==> config.mk <==
export PLATFORM = ihp-sg13g2
export DESIGN_NAME = regs_bus_arbiter
export DESIGN_NICKNAME = d
export VERILOG_FILES = /design/src/rtl/regs_bus_arbiter_pkg.sv /design/src/rtl/rr_lock_picker.sv /design/src/rtl/regs_bus_arbiter.sv
export SDC_FILE = /design/constraint.sdc
export NUM_CORES = 1
export LEC_CHECK = 0
export BUFFER_PORTS_ARGS = -buffer_cell sg13g2_buf_2
export CORE_ASPECT_RATIO = 0.7
export CORE_MARGIN = 20
export CORE_UTILIZATION = 50
export CTS_BUF_LIST = sg13g2_buf_8 sg13g2_buf_16
export DETAILED_ROUTE_END_ITERATION = 10
export PLACE_DENSITY = 0.82
export RECOVER_POWER = 100
export SLEW_MARGIN = 25
export SYNTH_ARGS = -nofsm -noshare
export SYNTH_HDL_FRONTEND = slang
export SYNTH_SLANG_ARGS = --single-unit
export TNS_END_PERCENT = 20
==> constraint.sdc <==
create_clock -name clk -period 2.7 [get_ports clk]
set_input_delay 0.135 -clock clk [delete_from_list [all_inputs] [get_ports clk]]
set_output_delay 0.135 -clock clk [all_outputs]
set_load 0.03 [all_outputs]
==> src/rtl/regs_bus_arbiter_pkg.sv <==
// Shared types and constants for the two-master register-port arbiter.
package regs_bus_arbiter_pkg;

    typedef enum logic [1:0] {
        ST_IDLE   = 2'd0,
        ST_ACCESS = 2'd1,
        ST_RESP   = 2'd2
    } state_e;

    localparam logic M0 = 1'b0;
    localparam logic M1 = 1'b1;

    localparam int unsigned LOCK_MAX_DEFAULT = 4;
    // Wide enough for the full 1..15 lock range.
    localparam int unsigned LOCK_CNT_W = 4;

endpackage

==> src/rtl/rr_lock_picker.sv <==
// Round-robin winner selection with a bounded lock that lets the last owner keep the port.
module rr_lock_picker
    import regs_bus_arbiter_pkg::*;
#(
    parameter int unsigned LOCK_MAX = LOCK_MAX_DEFAULT
) (
    input  logic clk,
    input  logic rst,
    input  logic req0,
    input  logic req1,
    input  logic cur_master,
    input  logic grant_en,
    input  logic lock_sample_en,
    input  logic lock_in,
    output logic winner_c
);

    logic [LOCK_CNT_W-1:0] lock_cnt_q;
    logic [LOCK_CNT_W-1:0] lock_cnt_d;
    logic                  lock_flag_q;
    logic                  lock_flag_d;
    logic                  contended;
    logic                  lock_ok;

    always_comb begin
        lock_cnt_d  = lock_cnt_q;
        lock_flag_d = lock_flag_q;
        contended   = req0 & req1;
        lock_ok     = lock_flag_q && (lock_cnt_q < LOCK_CNT_W'(LOCK_MAX));

        if (contended) begin
            winner_c = lock_ok ? cur_master : ~cur_master;
        end else begin
            winner_c = req1 ? M1 : M0;
        end

        // Count only repeat grants won against a waiting peer; anything else resets the budget.
        if (grant_en) begin
            if (contended && (winner_c == cur_master)) begin
                lock_cnt_d = lock_cnt_q + LOCK_CNT_W'(1);
            end else begin
                lock_cnt_d = '0;
            end
        end

        if (lock_sample_en) begin
            lock_flag_d = lock_in;
        end
    end

    always_ff @(posedge clk) begin
        if (rst) begin
            lock_cnt_q  <= '0;
            lock_flag_q <= 1'b0;
        end else begin
            lock_cnt_q  <= lock_cnt_d;
            lock_flag_q <= lock_flag_d;
        end
    end

endmodule

==> src/rtl/regs_bus_arbiter.sv <==
// Shares the register-file port between two cores; each grant yields exactly one
// single-cycle we/re strobe followed by a one-cycle ack to the owning master.
module regs_bus_arbiter
    import regs_bus_arbiter_pkg::*;
#(
    parameter int unsigned ADDR_W   = 22,
    parameter int unsigned DATA_W   = 32,
    parameter int unsigned LOCK_MAX = LOCK_MAX_DEFAULT
) (
    input  logic              clk,
    input  logic              rst,
    input  logic              m0_req,
    input  logic              m0_lock,
    input  logic              m0_we,
    input  logic [ADDR_W-1:0] m0_addr,
    input  logic [DATA_W-1:0] m0_wdata,
    output logic              m0_ack,
    output logic [DATA_W-1:0] m0_rdata,
    input  logic              m1_req,
    input  logic              m1_lock,
    input  logic              m1_we,
    input  logic [ADDR_W-1:0] m1_addr,
    input  logic [DATA_W-1:0] m1_wdata,
    output logic              m1_ack,
    output logic [DATA_W-1:0] m1_rdata,
    output logic [ADDR_W-1:0] s_addr,
    output logic              s_we,
    output logic              s_re,
    output logic [DATA_W-1:0] s_wdata,
    input  logic [DATA_W-1:0] s_rdata,
    output logic              busy,
    output logic              cur_master
);

    state_e              state_q,      state_d;
    logic [ADDR_W-1:0]   s_addr_q,     s_addr_d;
    logic [DATA_W-1:0]   s_wdata_q,    s_wdata_d;
    logic                we_q,         we_d;
    logic                s_we_q,       s_we_d;
    logic                s_re_q,       s_re_d;
    logic                m0_ack_q,     m0_ack_d;
    logic                m1_ack_q,     m1_ack_d;
    logic [DATA_W-1:0]   m0_rdata_q,   m0_rdata_d;
    logic [DATA_W-1:0]   m1_rdata_q,   m1_rdata_d;
    logic                busy_q,       busy_d;
    logic                cur_master_q, cur_master_d;

    logic                winner_c;
    logic                grant_en;
    logic                lock_sample_en;
    logic                owner_lock;

    assign grant_en       = (state_q == ST_IDLE) && (m0_req || m1_req);
    assign lock_sample_en = (state_q == ST_RESP);
    assign owner_lock     = (cur_master_q == M1) ? m1_lock : m0_lock;

    rr_lock_picker #(
        .LOCK_MAX (LOCK_MAX)
    ) u_picker (
        .clk            (clk),
        .rst            (rst),
        .req0           (m0_req),
        .req1           (m1_req),
        .cur_master     (cur_master_q),
        .grant_en       (grant_en),
        .lock_sample_en (lock_sample_en),
        .lock_in        (owner_lock),
        .winner_c       (winner_c)
    );

    always_comb begin
        state_d      = state_q;
        s_addr_d     = s_addr_q;
        s_wdata_d    = s_wdata_q;
        we_d         = we_q;
        s_we_d       = 1'b0;
        s_re_d       = 1'b0;
        m0_ack_d     = 1'b0;
        m1_ack_d     = 1'b0;
        m0_rdata_d   = m0_rdata_q;
        m1_rdata_d   = m1_rdata_q;
        busy_d       = busy_q;
        cur_master_d = cur_master_q;

        unique case (state_q)
            ST_IDLE: begin
                // Latch the winner's command so later changes on its bus are ignored.
                if (grant_en) begin
                    state_d      = ST_ACCESS;
                    cur_master_d = winner_c;
                    we_d         = (winner_c == M1) ? m1_we    : m0_we;
                    s_addr_d     = (winner_c == M1) ? m1_addr  : m0_addr;
                    s_wdata_d    = (winner_c == M1) ? m1_wdata : m0_wdata;
                    s_we_d       = we_d;
                    s_re_d       = ~we_d;
                    busy_d       = 1'b1;
                end
            end
            ST_ACCESS: begin
                state_d = ST_RESP;
                if (!we_q) begin
                    if (cur_master_q == M0) begin
                        m0_rdata_d = s_rdata;
                    end else begin
                        m1_rdata_d = s_rdata;
                    end
                end
                if (cur_master_q == M0) begin
                    m0_ack_d = 1'b1;
                end else begin
                    m1_ack_d = 1'b1;
                end
            end
            ST_RESP: begin
                state_d = ST_IDLE;
                busy_d  = 1'b0;
            end
            default: begin
                state_d = ST_IDLE;
                busy_d  = 1'b0;
            end
        endcase
    end

    always_ff @(posedge clk) begin
        if (rst) begin
            state_q      <= ST_IDLE;
            s_addr_q     <= '0;
            s_wdata_q    <= '0;
            we_q         <= 1'b0;
            s_we_q       <= 1'b0;
            s_re_q       <= 1'b0;
            m0_ack_q     <= 1'b0;
            m1_ack_q     <= 1'b0;
            m0_rdata_q   <= '0;
            m1_rdata_q   <= '0;
            busy_q       <= 1'b0;
            cur_master_q <= M1;
        end else begin
            state_q      <= state_d;
            s_addr_q     <= s_addr_d;
            s_wdata_q    <= s_wdata_d;
            we_q         <= we_d;
            s_we_q       <= s_we_d;
            s_re_q       <= s_re_d;
            m0_ack_q     <= m0_ack_d;
            m1_ack_q     <= m1_ack_d;
            m0_rdata_q   <= m0_rdata_d;
            m1_rdata_q   <= m1_rdata_d;
            busy_q       <= busy_d;
            cur_master_q <= cur_master_d;
        end
    end

    assign s_addr     = s_addr_q;
    assign s_wdata    = s_wdata_q;
    assign s_we       = s_we_q;
    assign s_re       = s_re_q;
    assign m0_ack     = m0_ack_q;
    assign m1_ack     = m1_ack_q;
    assign m0_rdata   = m0_rdata_q;
    assign m1_rdata   = m1_rdata_q;
    assign busy       = busy_q;
    assign cur_master = cur_master_q;

endmodule

==> ihp-sg13g2_excerpts/config.mk <==
# Some lines of ihp-sg13g2/config.mk
# The design's config.mk overrides what is set with ?=.
export DONT_USE_CELLS += \
sg13g2_lgcp_1 \
sg13g2_sighold \
sg13g2_slgcp_1 \
sg13g2_dfrbp_2
export IO_PLACER_V ?= Metal2
export IO_PLACER_H ?= Metal3
export CORE_MARGIN ?= 17.5
export PLACE_DENSITY ?= 0.65
export MIN_ROUTING_LAYER    ?= Metal2
export MAX_ROUTING_LAYER    ?= Metal5
==> ihp-sg13g2_excerpts/tech.lef <==
# Some lines of ihp-sg13g2/lef/sg13g2_tech.lef
LAYER Metal2
  TYPE ROUTING ;
  DIRECTION VERTICAL ;
  PITCH 0.48 ;
  WIDTH 0.20 ;
END Metal2
LAYER Metal3
  TYPE ROUTING ;
  DIRECTION HORIZONTAL ;
  PITCH 0.42 ;
  WIDTH 0.20 ;
END Metal3
LAYER Metal4
  TYPE ROUTING ;
  DIRECTION VERTICAL ;
  PITCH 0.48 ;
  WIDTH 0.20 ;
END Metal4
LAYER Metal5
  TYPE ROUTING ;
  DIRECTION HORIZONTAL ;
  PITCH 0.42 ;
  WIDTH 0.20 ;
END Metal5
# Some lines of ihp-sg13g2/lef/sg13g2_stdcell.lef
SITE CoreSite
  CLASS CORE ;
  SIZE 0.48 BY 3.78 ;
END CoreSite
==> ihp-sg13g2_excerpts/setRC.tcl <==
# Some lines of ihp-sg13g2/setRC.tcl
# kohm/um and pF/um, for estimates until the routed wires are extracted.
set_layer_rc -layer Metal2 -resistance 2.53519E-03 -capacitance 1.69121E-04
set_layer_rc -layer Metal3 -resistance 1.54329E-03 -capacitance 1.82832E-04
set_layer_rc -layer Metal4 -resistance 6.31424E-04 -capacitance 1.66454E-04
set_layer_rc -layer Metal5 -resistance 6.84051E-04 -capacitance 8.57431E-05
set_wire_rc -signal -resistance 2.07259E-03 -capacitance 1.73072E-04
set_wire_rc -clock -resistance 2.48603E-03 -capacitance 1.44812E-04
==> ihp-sg13g2_excerpts/cells.lib <==
/* Excerpt of the cell library that the flow read, with its values unchanged. It holds, for a
   selection of cell families, the type with the most instances after synthesis (run 1). It also
   covers part of the worst setup path after layout (run 1). Delay tables are given for some arcs of
   that path. Everything else is left out. */
/* ihp-sg13g2/lib/sg13g2_stdcell_typ_1p20V_25C.lib */
library (sg13g2_stdcell_typ_1p20V_25C) {
  delay_model : table_lookup;
  capacitive_load_unit (1,pf);
  leakage_power_unit : "1pW";
  time_unit : "1ns";
  voltage_unit : "1V";
  nom_temperature : 25;
  nom_voltage : 1.2;
  operating_conditions (sg13g2_stdcell_typ_1p20V_25C) {
    process : 1;
    temperature : 25;
    voltage : 1.2;
  }
  lu_table_template (TIMING_DELAY_7x7ds1) {
    variable_1 : input_net_transition;
    variable_2 : total_output_net_capacitance;
  }
  cell (sg13g2_a21oi_1) {
    area : 9.072;
    cell_leakage_power : 114.477;
    pin (Y) {
      direction : "output";
      function : "!((A1*A2)+B1)";
    }
    pin (A1) {
      direction : "input";
      capacitance : 0.00301392;
      rise_capacitance : 0.00298592;
      fall_capacitance : 0.00304192;
    }
    pin (A2) {
      direction : "input";
      capacitance : 0.00304949;
      rise_capacitance : 0.00309582;
      fall_capacitance : 0.00300316;
    }
    pin (B1) {
      direction : "input";
      capacitance : 0.00287829;
      rise_capacitance : 0.0029488;
      fall_capacitance : 0.00280779;
    }
  }
  cell (sg13g2_dfrbpq_1) {
    area : 48.9888;
    cell_leakage_power : 510.516;
    pin (Q) {
      direction : "output";
      function : "IQ";
      timing () {
        related_pin : "CLK";
        timing_sense : non_unate;
        timing_type : rising_edge;
        cell_rise (TIMING_DELAY_7x7ds1) {
          index_1 ("0.0186, 0.0966, 0.174, 0.3294, 0.6408, 1.263, 2.5074");
          index_2 ("0.001, 0.0234, 0.039, 0.0648, 0.108, 0.18, 0.3");
          values ( \
            "0.156312, 0.221556, 0.264872, 0.336742, 0.456284, 0.655461, 0.98727", \
            "0.193883, 0.259702, 0.303134, 0.374646, 0.494267, 0.693571, 1.02603", \
            "0.219552, 0.28525, 0.328671, 0.400172, 0.519756, 0.718981, 1.05283", \
            "0.258003, 0.323679, 0.367198, 0.438686, 0.558207, 0.75734, 1.0894", \
            "0.313349, 0.378983, 0.422406, 0.494019, 0.613563, 0.812697, 1.14462", \
            "0.389671, 0.455303, 0.498808, 0.570266, 0.689911, 0.889149, 1.22102", \
            "0.492522, 0.55849, 0.601935, 0.673454, 0.793027, 0.992345, 1.32417" \
          );
        }
      }
    }
    pin (CLK) {
      direction : "input";
      capacitance : 0.00276968;
      rise_capacitance : 0.00296935;
      fall_capacitance : 0.00253673;
    }
    pin (D) {
      direction : "input";
      capacitance : 0.00141962;
      rise_capacitance : 0.00140953;
      fall_capacitance : 0.00142972;
    }
    pin (RESET_B) {
      direction : "input";
      capacitance : 0.00508666;
      rise_capacitance : 0.00509659;
      fall_capacitance : 0.00507838;
    }
    ff (IQ,IQN) {
      clear : "RESET_B'";
      clocked_on : "CLK";
      next_state : "D";
    }
  }
  cell (sg13g2_inv_1) {
    area : 5.4432;
    cell_leakage_power : 63.0032;
    pin (Y) {
      direction : "output";
      function : "!(A)";
    }
    pin (A) {
      direction : "input";
      capacitance : 0.00286745;
      rise_capacitance : 0.0029192;
      fall_capacitance : 0.00281571;
    }
  }
  cell (sg13g2_nand2_1) {
    area : 7.2576;
    cell_leakage_power : 81.2456;
    pin (Y) {
      direction : "output";
      function : "!(A*B)";
    }
    pin (A) {
      direction : "input";
      capacitance : 0.00288593;
      rise_capacitance : 0.00292764;
      fall_capacitance : 0.00284422;
    }
    pin (B) {
      direction : "input";
      capacitance : 0.00297812;
      rise_capacitance : 0.00309603;
      fall_capacitance : 0.0028602;
    }
  }
  cell (sg13g2_nor2b_1) {
    area : 9.072;
    pin (Y) {
      direction : "output";
      function : "!(A+!B_N)";
      timing () {
        related_pin : "B_N";
        timing_sense : positive_unate;
        timing_type : combinational;
        cell_rise (TIMING_DELAY_7x7ds1) {
          index_1 ("0.0186, 0.0966, 0.174, 0.3294, 0.6408, 1.263, 2.5074");
          index_2 ("0.001, 0.0234, 0.039, 0.0648, 0.108, 0.18, 0.3");
          values ( \
            "0.0718906, 0.203199, 0.292994, 0.441362, 0.689935, 1.10338, 1.79305", \
            "0.105429, 0.236985, 0.327056, 0.475574, 0.724119, 1.13847, 1.82787", \
            "0.126989, 0.258726, 0.348764, 0.49739, 0.746092, 1.15988, 1.85035", \
            "0.15766, 0.290193, 0.380441, 0.529099, 0.777586, 1.19165, 1.88131", \
            "0.199678, 0.335331, 0.425212, 0.574097, 0.822785, 1.23694, 1.92687", \
            "0.257633, 0.399417, 0.489182, 0.638048, 0.887326, 1.3009, 1.99071", \
            "0.33249, 0.488753, 0.578974, 0.728364, 0.977157, 1.39116, 2.08124" \
          );
        }
      }
    }
    pin (A) {
      direction : "input";
      capacitance : 0.00292348;
      rise_capacitance : 0.00299738;
      fall_capacitance : 0.00284958;
    }
    pin (B_N) {
      direction : "input";
      capacitance : 0.00226593;
      rise_capacitance : 0.00229613;
      fall_capacitance : 0.00223574;
    }
  }
}
Word level (Yosys, flattened, before mapping)
Index checks and enable logic that the tools add are counted.
{ "op_classes": {"n_mux": 14, "multipliers": 0, "magnitude_cmp": 1, "shift": 0, "n_reduce_logical": 11, "n_bitwise": 7, "n_div": 0, "add_sub_neg": 1, "eq_ne": 4} }
{ "op_table": {"columns": ["operator", "count"], "rows": [
  ["$mux 32", 1],
  ["$mux 22", 1],
  ["$mux 1", 8],
  ["$not 1->1", 6],
  ["$reduce_and 3->1", 2],
  ["$add 4x1->4 const B", 1],
  ["$lt 4x3->1 const B", 1],
  ["$mux 4", 1],
  ["$pmux 2 s2", 1],
  ["$reduce_and 2->1", 2],
  ["$logic_and 1x1->1", 3],
  ["$reduce_or 3->1", 1],
  ["$eq 2x1->1 const B", 1],
  ["$eq 2x2->1 const B", 1],
  ["$logic_not 2->1", 1],
  ["$mux 2", 1],
  ["$ne 2x2->1 const B", 1],
  ["$pmux 1 s2", 1],
  ["$reduce_or 2->1", 1],
  ["$and 1x1->1", 1],
  ["$eq 1x1->1", 1],
  ["$logic_or 1x1->1", 1]
]} }
{ "totals": {"latch_bits": 0, "mem_bits_ro": 0, "mem_bits_rw": 0, "register_bits": 132, "memories": 0, "input_bits": 148} }

Logic depth before layout (Yosys ltp)
Gate-level depths: netlist (run 1).
{ "logic_depth": {"depth_word": 7, "mapped_depth": 8, "mapped_depth_nobuf": 5} }

Modules after synthesis
From an unflattened synthesis (run 1), not the netlist that was laid out.
{ "hier_totals": {"hier_cells": 614, "hier_area_um2": 11906.1} }
{ "by_module_without_submodules": {"columns": ["module", "cells_each", "seq_area_each_um2", "n_inst", "area_per_inst_um2"], "rows": [
  ["regs_bus_arbiter", 590, 6221.6, 1, 11514.2],
  ["rr_lock_picker", 24, 196.0, 1, 391.9]
]} }

Least setup slack after synthesis (run 1)
OpenSTA, ideal clock, no wires.
{ "synth_path": {"kind": "reg2reg", "startpoint": "reg cur_master_q, in the netlist cur_master", "endpoint": "reg s_re_q, in the netlist s_re", "setup_ps": 118, "arrival_time_ps": 962, "synth_period_minus_slack_ps": 1080, "t_required_ps": 2582, "slack_ps": 1620, "path_stages_with_launch": 9, "path_cell_list": "dfrbpq_1 buf_8 nand2b_1 mux2_2 buf_8 buf_16 buf_16 nand2_1 and3_1"} }
{ "synth_between": {"elab_chain_len": 5} }
{ "synth_lines": {"columns": ["element", "line_no", "rtl"], "rows": [
  ["from (decl)", "regs_bus_arbiter.sv:46", "logic cur_master_q, cur_master_d;"],
  ["from (signal assigned)", "regs_bus_arbiter.sv:151", "cur_master_q <= cur_master_d;"],
  ["$not 1->1 (no source line)", null, null],
  ["$mux 1 *", "rr_lock_picker.sv:32", "winner_c = lock_ok ? cur_master : ~cur_master;"],
  ["$mux 1 *", "rr_lock_picker.sv:31", "if (contended) begin"],
  ["$mux 1 *", "regs_bus_arbiter.sv:91", "we_d = (winner_c == M1) ? m1_we : m0_we;"],
  ["$not 1->1 *", "regs_bus_arbiter.sv:95", "s_re_d = ~we_d;"],
  ["to (signal assigned)", "regs_bus_arbiter.sv:145", "s_re_q <= s_re_d;"],
  ["to (decl)", "regs_bus_arbiter.sv:40", "logic s_re_q, s_re_d;"]
]} }
Every way passes the cells marked *; elsewhere a longest branch is shown, timed or not.
A chain may end at the register's enable or synchronous reset.

Worst setup path in the final report (run 1)
{ "layout_path": {"startpoint": "reg u_picker.lock_flag_q", "endpoint": "reg s_wdata_q[13], in the netlist s_wdata[13]"} }
{ "layout_between": {"elab_chain_len": 4} }
{ "layout_lines": {"columns": ["element", "line_no", "rtl"], "rows": [
  ["from (decl)", "rr_lock_picker.sv:20", "logic lock_flag_q;"],
  ["from (signal assigned)", "rr_lock_picker.sv:57", "lock_flag_q <= lock_flag_d;"],
  ["$logic_and 1x1->1", "rr_lock_picker.sv:29", "lock_ok = lock_flag_q && (lock_cnt_q < LOCK_CNT_W'(LOCK_MAX));"],
  ["$mux 1", "rr_lock_picker.sv:32", null],
  ["$mux 1", "rr_lock_picker.sv:31", null],
  ["$mux 32", "regs_bus_arbiter.sv:93", "s_wdata_d = (winner_c == M1) ? m1_wdata : m0_wdata;"],
  ["to (signal assigned)", "regs_bus_arbiter.sv:142", "s_wdata_q <= s_wdata_d;"],
  ["to (decl)", "regs_bus_arbiter.sv:37", "logic [DATA_W-1:0] s_wdata_q, s_wdata_d;"]
]} }
No other way between the ends.

Cells and area after synthesis (run 1), for the excerpt's cell types
{ "synth_cells_by_type": {"columns": ["lib_cell", "count", "total_area_um2"], "rows": [
  ["nand2_1", 133, 965.3],
  ["dfrbpq_1", 131, 6417.5],
  ["a21oi_1", 95, 861.8],
  ["inv_1", 58, 315.7],
  ["nor2b_1", 4, 36.3],
  ["other types (25)", 295, 3725.0],
  ["all cells", 716, 12321.6]
]} }

Worst setup path after layout (run 1), arc by arc
With extracted wires. A load is pins plus wire; the timer also models wire resistance, so a delay can differ from the table's value at that load.
{ "layout_launch": {"kind": "reg2reg", "launch_clock_arrival_ns": 0.3567} }
{ "layout_arcs": {"columns": ["lib_cell", "pins", "edges", "input_wire_delay_ns", "in_slew_ns", "output_load_pF", "cell_delay_ns"], "rows": [
  ["dfrbpq_1", "CLK to Q", "rise to rise", 0.0000, 0.0224, 0.0110, 0.1872],
  ["nor2b_1", "B_N to Y", "rise to rise", 0.0001, 0.0539, 0.0233, 0.2175],
  ["mux2_1", "S to X", "rise to rise", 0.0003, 0.2038, 0.0306, 0.2349],
  ["buf_1", "A to X", "rise to rise", 0.0002, 0.1334, 0.0380, 0.1999],
  ["buf_1", "A to X", "rise to rise", 0.0007, 0.1604, 0.0271, 0.1770],
  ["buf_1", "A to X", "rise to rise", 0.0005, 0.1169, 0.0458, 0.2169],
  ["o21ai_1", "A2 to Y", "rise to fall", 0.0006, 0.1913, 0.0088, 0.1209],
  ["a221oi_1", "B1 to Y", "fall to rise", 0.0001, 0.0865, 0.0044, 0.1497]
]} }
{ "layout_capture": {"arrival_time_ns": 1.8633, "t_required_ns": 2.9126, "slack_ns": 1.0493} }

==> qor.txt, run 1 <==
synth warn: 1
Worst setup SP type: flop
Max Clock Skew: 0.00771 ns
DR iter-0 viols: 447
Synth top cells by count: nand2_1 (133), dfrbpq_1 (131), a21oi_1 (95), inv_1 (58)
synthesized instance count: 716
CP Buf/Inv Count: 3
Yosys cell types: 30
Starting Density: 51.2%
minimum clock period: 1.65 ns
leak pwr: 526 nW
Port Buffers: 271
Via Count: 7,096
vias in the first global route: 7,171
Worst Tran Pin Value: 0.512 ns
die area: 39,000 um2
fin. max-slew vios: 0
CP max stage cell: mux2_1
post-CTS setup repair buffer count: 0
Post-Syn Area per Cell: 17.2 um2
final core utilization: 73.9%
CP required: 2.91 ns
DP HPWL: 25.3 mm
Clock transition at path regs: 0.02 ns
max cap viols: 0
violated checks: fanout limit
pin count of the biggest net entering global routing: 17
CP max FO: 8
DRT Wirelength: 35.1 mm
Layout Area Growth over Synthesis: 44.4%
hold buffers post-CTS: 87
crit-path cells: nor2b_1, mux2_1, buf_1, buf_1, buf_1, o21ai_1, a221oi_1
wire per inst: 27.5 um
most numerous cell in the Yosys netlist: nand2_1
Primary FF master, synth: dfrbpq_1
status: finished, violations left
H-tree levels: 5
final hold vios: 0
IO Count: 272
Die H: 171 um
well-tap cell count: 0
drt drc: 0
family with the most delay on the worst path: buffers and inverters
Hold Crit Class: in2reg
setup ws final: 1.05 ns
Core Region: 24,100 um2
maximum clock path buffer count: 3
final setup TNS: 0 ns
Resize count post-CTS: 0
drt first pass iters: 4
top area cells in the synthesized netlist: dfrbpq_1 (52%), nand2_1 (7.8%), a21oi_1 (7.0%), a221oi_1 (6.5%), buf_8 (4.8%)
flops & latches, synth: 131
RSZ-0062 raised after global routing: no
later-pin clock latency in the skew report: 0.36 ns
CP most frequent cell: buf_1
GRT overflow: 0
max frequency: 606 MHz
period utilization: 61.1%
global-route wire length before repair: 52.3 mm
Syn Std Cell Area: 12,300 um2
Pwr per Cell Area: 342 nW/um2
CTS tree: done
Placer Congestion: 0.590
max incr delay on CP: 0.23 ns
Worst slew margin: 79.6%
data arrival time of the worst path: 1.86 ns
top-area cell type share of the netlist area: 52.1%
routed vias/inst: 5.57
GRT Resource Usage Total: 11.7%
VDD IR max: 7.44 mV
sequential area share after synthesis: 52.1%
floorplan row count: 34
Yosys top cell by area: dfrbpq_1
Setup-failing EPs final: 0
CTS root buf: buf_8
diodes inserted: 0
Place WS: 1.20 ns
clock sink count: 131
Layout Nets: 1,421
initial antenna violation count: 0
antenna-violating nets left: 0
share of layout cells above drive strength 1: 15.9%
Crit Path Category: reg2reg
max-fanout violation count: 1
die width: 228 um
cts bufs inserted: 49
Worst Setup End Kind: flop
-- layout by cell type (no fill, tap or decap), drive strengths merged --
cell type    count
nand3b           2
a21oi          123
nor2             4
and4             1
nand2          133
inv             62
and3             1
nor2b            5
nand3            1
nor3             4
or3              2
mux2             5
dfrbpq         131
dlygate4sd3     87
o21ai           56
nand4            1
or2              1
nand2b           5
a221oi          55
tiehi          131
and2            56
buf            408
-- stage by stage --
step           cell area, um2  std cells  power [W]  hold WS (ns)
2_1_floorplan           13300        846    0.00338         0.241
3_3_place_gp            15200       1135    0.00356         0.285
3_5_place_dp            15200       1135    0.00358         0.291
4_1_cts                 18200       1274    0.00613        0.0176
5_1_grt                 17800       1274    0.00628        0.0388
6_report                17800       1274    0.00609        0.0377
-- path summary, 6_finish.rpt --
kind                                           start     endpoint  slack (ns)  cells past startpoint
worst max register to register  u_picker.lock_flag_q  s_wdata[13]        1.05                      7
worst max-delay path            u_picker.lock_flag_q  s_wdata[13]        1.05                      7
worst min-delay path                           m0_we         s_we        0.04                      3
worst min register to register           m1_rdata[3]  m1_rdata[3]        0.29                      2
-- area by class of cell --
type,instances,area (um2)
clock buffers,49,1500
clock inverters,3,16.3
fillers,1107,6270
inverters,59,327
multi-input cells,455,4280
flip-flops and latches,131,6420
tie cells,131,951
repair buffers,446,4290
-- flip-flops by register name, indices dropped and copies added, names as in the netlist, 2 cells and up --
| signal | flops |
|---|---|
| m0_rdata | 32 |
| m1_rdata | 32 |
| s_addr | 22 |
| s_wdata | 32 |
| state_q | 2 |
| u_picker.lock_cnt_q | 3 |
-- report_power, final --
part / internal (W) / switching (W)
Sequential: 0.00281 / 0.0000489
Combinational: 0.000287 / 0.000474
Clock: 0.00176 / 0.000717
-- routing by layer --
metal | global-route usage (%) | routed length, um | vias to the layer above
Metal4 | 0.578 | 1860 | 4
Metal5 | 0 | 60 | -
Metal3 | 17.2 | 14500 | 292
Metal1 | - | - | 3526
Metal2 | 30.9 | 18600 | 3274
-- logic make-up (layout without fill, tap and decap cells) --
group | after synthesis | after routing | synth area share (%)
compound gates | 234 | 234 | 20.9
flops | 131 | 131 | 52.1
simple gates | 216 | 216 | 14.2
buf+inv | 129 | 557 | 11.9
other cells | 1 | 131 | 0.0589
mux | 5 | 5 | 0.780
-- tightest hold or removal path: cells and delay by family --
kind                   cells  cell delay [ns]
buffers and inverters      1             0.06
AO/OA/AOI/OAI              2             0.16
(Power assumes the default switching activity.)
==> run 2: changes to the inputs <==
ABC_AREA = 1   (was default)
CORE_UTILIZATION = 46   (was 50)
PLACE_DENSITY = 0.79   (was 0.82)
clock period = 1.4 ns   (was 2.7 ns; I/O delays follow)
==> run 2 against run 1 <==
Compared with the run above: the run still ends with fanout limit unresolved; synthesized cell count up 13%; via count up 7.8%; register-to-register slack worse by 0.95 ns; non-clock buffer count up 68; die area up 5.8%; count of clock-buffer cells in the layout unchanged; sequential cell count unchanged; critical path type unchanged.
==> qor.txt, run 2 <==
status: finished, violations left
violated checks: fanout limit
Finished Cell Area: 19,200 um2
Yosys top cell by area: dfrbpq_1
pin count of the biggest net entering global routing: 17
Post-Syn Area per Cell: 15.0 um2
CP endpoint: s_addr[21]
Setup-failing EPs final: 0
R2R Setup Slk: 0.09 ns
well-tap cell count: 0
Layout Nets: 1,596
cts bufs inserted: 49
highest-count cells in the layout ignoring fill and taps: buf_1 (218), buf_2 (153), dlygate4sd3_1 (140)
final hold vios: 0
top area cells in the synthesized netlist: dfrbpq_1 (53%), a21oi_1 (9.3%), nor2b_1 (8.1%), nand2_1 (6.9%), inv_1 (5.5%)
CP max FO: 8
routing usage on Metal4: 1.40%
wl on Metal2: 21.1 mm
CP max stage cell: dfrbpq_1
Register-to-Register Path Depth: 9
flops & latches, synth: 131
CTS tree: done
final setup TNS: 0 ns
Primary FF master, synth: dfrbpq_1
vias in the first global route: 7,641
setup ws final: 0.0945 ns
DR iter-0 viols: 387
Yosys cell types: 24
DRT Wirelength: 37.8 mm
minimum clock period: 1.31 ns
later-pin clock latency in the skew report: 0.37 ns
routed vias/inst: 5.28
Top Usage Layer GRT: Metal2
post-CTS setup repair buffer count: 0
Placer Congestion: 0.572
RSZ-0062 raised after global routing: no
dpl cell area: 15,600 um2
fin. max-slew vios: 0
most common cell after layout, fill and taps aside: buf_1
Clock transition at path regs: 0.02 ns
Max Clock Skew: 0.0142 ns
die area: 41,300 um2
wire per inst: 26.1 um
share of layout cells above drive strength 1: 14.8%
most numerous cell in the Yosys netlist: dfrbpq_1
period utilization: 93.3%
routing usage on Metal2: 33.4%
Starting Density: 47.4%
data arrival time of the worst path: 1.54 ns
max-fanout violation count: 1
Port Buffers: 271
clock sink count: 131
die width: 234 um
max cap viols: 0
Die H: 176 um
r2r endpoint: s_addr[21]
Worst Setup End Kind: flop
Worst setup SP type: flop
DP HPWL: 25.4 mm
CTS root buf: buf_8
final core utilization: 74.8%
initial antenna violation count: 0
Metal4 Wirelength: 2.81 mm
GRT overflow: 0
CP required: 1.64 ns
diodes inserted: 0
floorplan row count: 35
reg2reg start: cur_master
Metal3 Use GR: 15.8%
Worst slew margin: 87.4%
drt drc: 0
crit-path cells: inv_4, nand2_2, nand3_1, nand2_2, buf_2, buf_1, nand2_1, nor2b_1, nor2b_1
CP startpoint: cur_master
routed length on Metal3: 13.9 mm
antenna-violating nets left: 0
Layout Area Growth over Synthesis: 57.8%
Core Region: 25,700 um2
Syn Std Cell Area: 12,200 um2
synth warn: 1
top-area cell type share of the netlist area: 52.8%
global-route wire length before repair: 56.5 mm
drt first pass iters: 5
Crit Path Category: reg2reg
sequential area share after synthesis: 52.8%
Via Count: 7,650
Place WS: 0.136 ns
synthesized instance count: 811
IO Count: 272
max incr delay on CP: 0.27 ns
leak pwr: 555 nW
maximum clock path buffer count: 3
VDD IR max: 12.3 mV
Worst Tran Pin Value: 0.316 ns
max frequency: 766 MHz
Pwr per Cell Area: 636 nW/um2
GRT Resource Usage Total: 12.1%
Synth top cells by count: dfrbpq_1 (131), a21oi_1 (125), inv_1 (124), nand2_1 (115), nor2b_1 (109)
Hold Crit Class: in2reg
H-tree levels: 5
[run 2: metal layers]
layer | vias to the layer above | part of all wire, %
Metal1 | 3805 | -
Metal2 | 3497 | 56
Metal3 | 348 | 37
Metal4 | 0 | 7.4
Metal5 | - | 0
[run 2: kinds of logic after synthesis]
| logic type | synth area share (%) |
|---|---|
| other | 0.0597 |
| and+or+nand+nor | 20.8 |
| buffers and inverters | 12.1 |
| AOI/OAI and AO/OA | 14.4 |
| DFF | 52.8 |
[run 2: final cells by class]
type                            count  area [um2]
Timing Repair Buffer              514        5320
Sequential cell                   131        6420
Multi-Input combinational cell    492        4270
Tie cell                          131         951
Fill cell                        1182        6450
Clock buffer                       49        1500
Inverter                          129         720
Clock inverter                      3        16.3
[run 2: worst min path at each step]
stage / from / slack [ns] / cells past startpoint / end
after global routing: m0_lock / 0.02 / 4 / u_picker.lock_flag_q
after detailed placement: m0_rdata[13] / 0.28 / 2 / m0_rdata[13]
after CTS: m0_lock / 0.004 / 4 / u_picker.lock_flag_q
after global placement: m1_rdata[8] / 0.27 / 2 / m1_rdata[8]
after floorplan: s_rdata[31] / 0.21 / 2 / m0_rdata[31]
final: m0_lock / 0.01 / 4 / u_picker.lock_flag_q
[run 2: critical path, delay by kind of cell, from the launching register on]
kind / cells / cell delay, ns
buffers and inverters: 3 / 0.35
flip-flops: 1 / 0.27
AND/OR/NAND/NOR: 6 / 0.58
[run 2: through the flow]
step,hold slack [ns],std cells,total power [W]
finish,0.0143,1449,0.0122
global route,0.0212,1449,0.0126
CTS,0.00360,1449,0.0123
detailed placement,0.278,1257,0.00721
global placement,0.274,1257,0.00718
floorplan,0.208,941,0.00664
[run 2: what timing repair did]
action / 4_1_cts / 5_1_grt
endpoints found under the hold margin: 118 / 0
hold buffers: 140 / 0
gates resized for setup: 0 / 1
setup endpoints to repair: 0 / 1
[run 2: power by group]
group / internal (W) / total (W) / switching, W
Combinational: 0.000759 / 0.00182 / 0.00106
Clock: 0.00339 / 0.00480 / 0.00141
Sequential: 0.00549 / 0.00560 / 0.000109
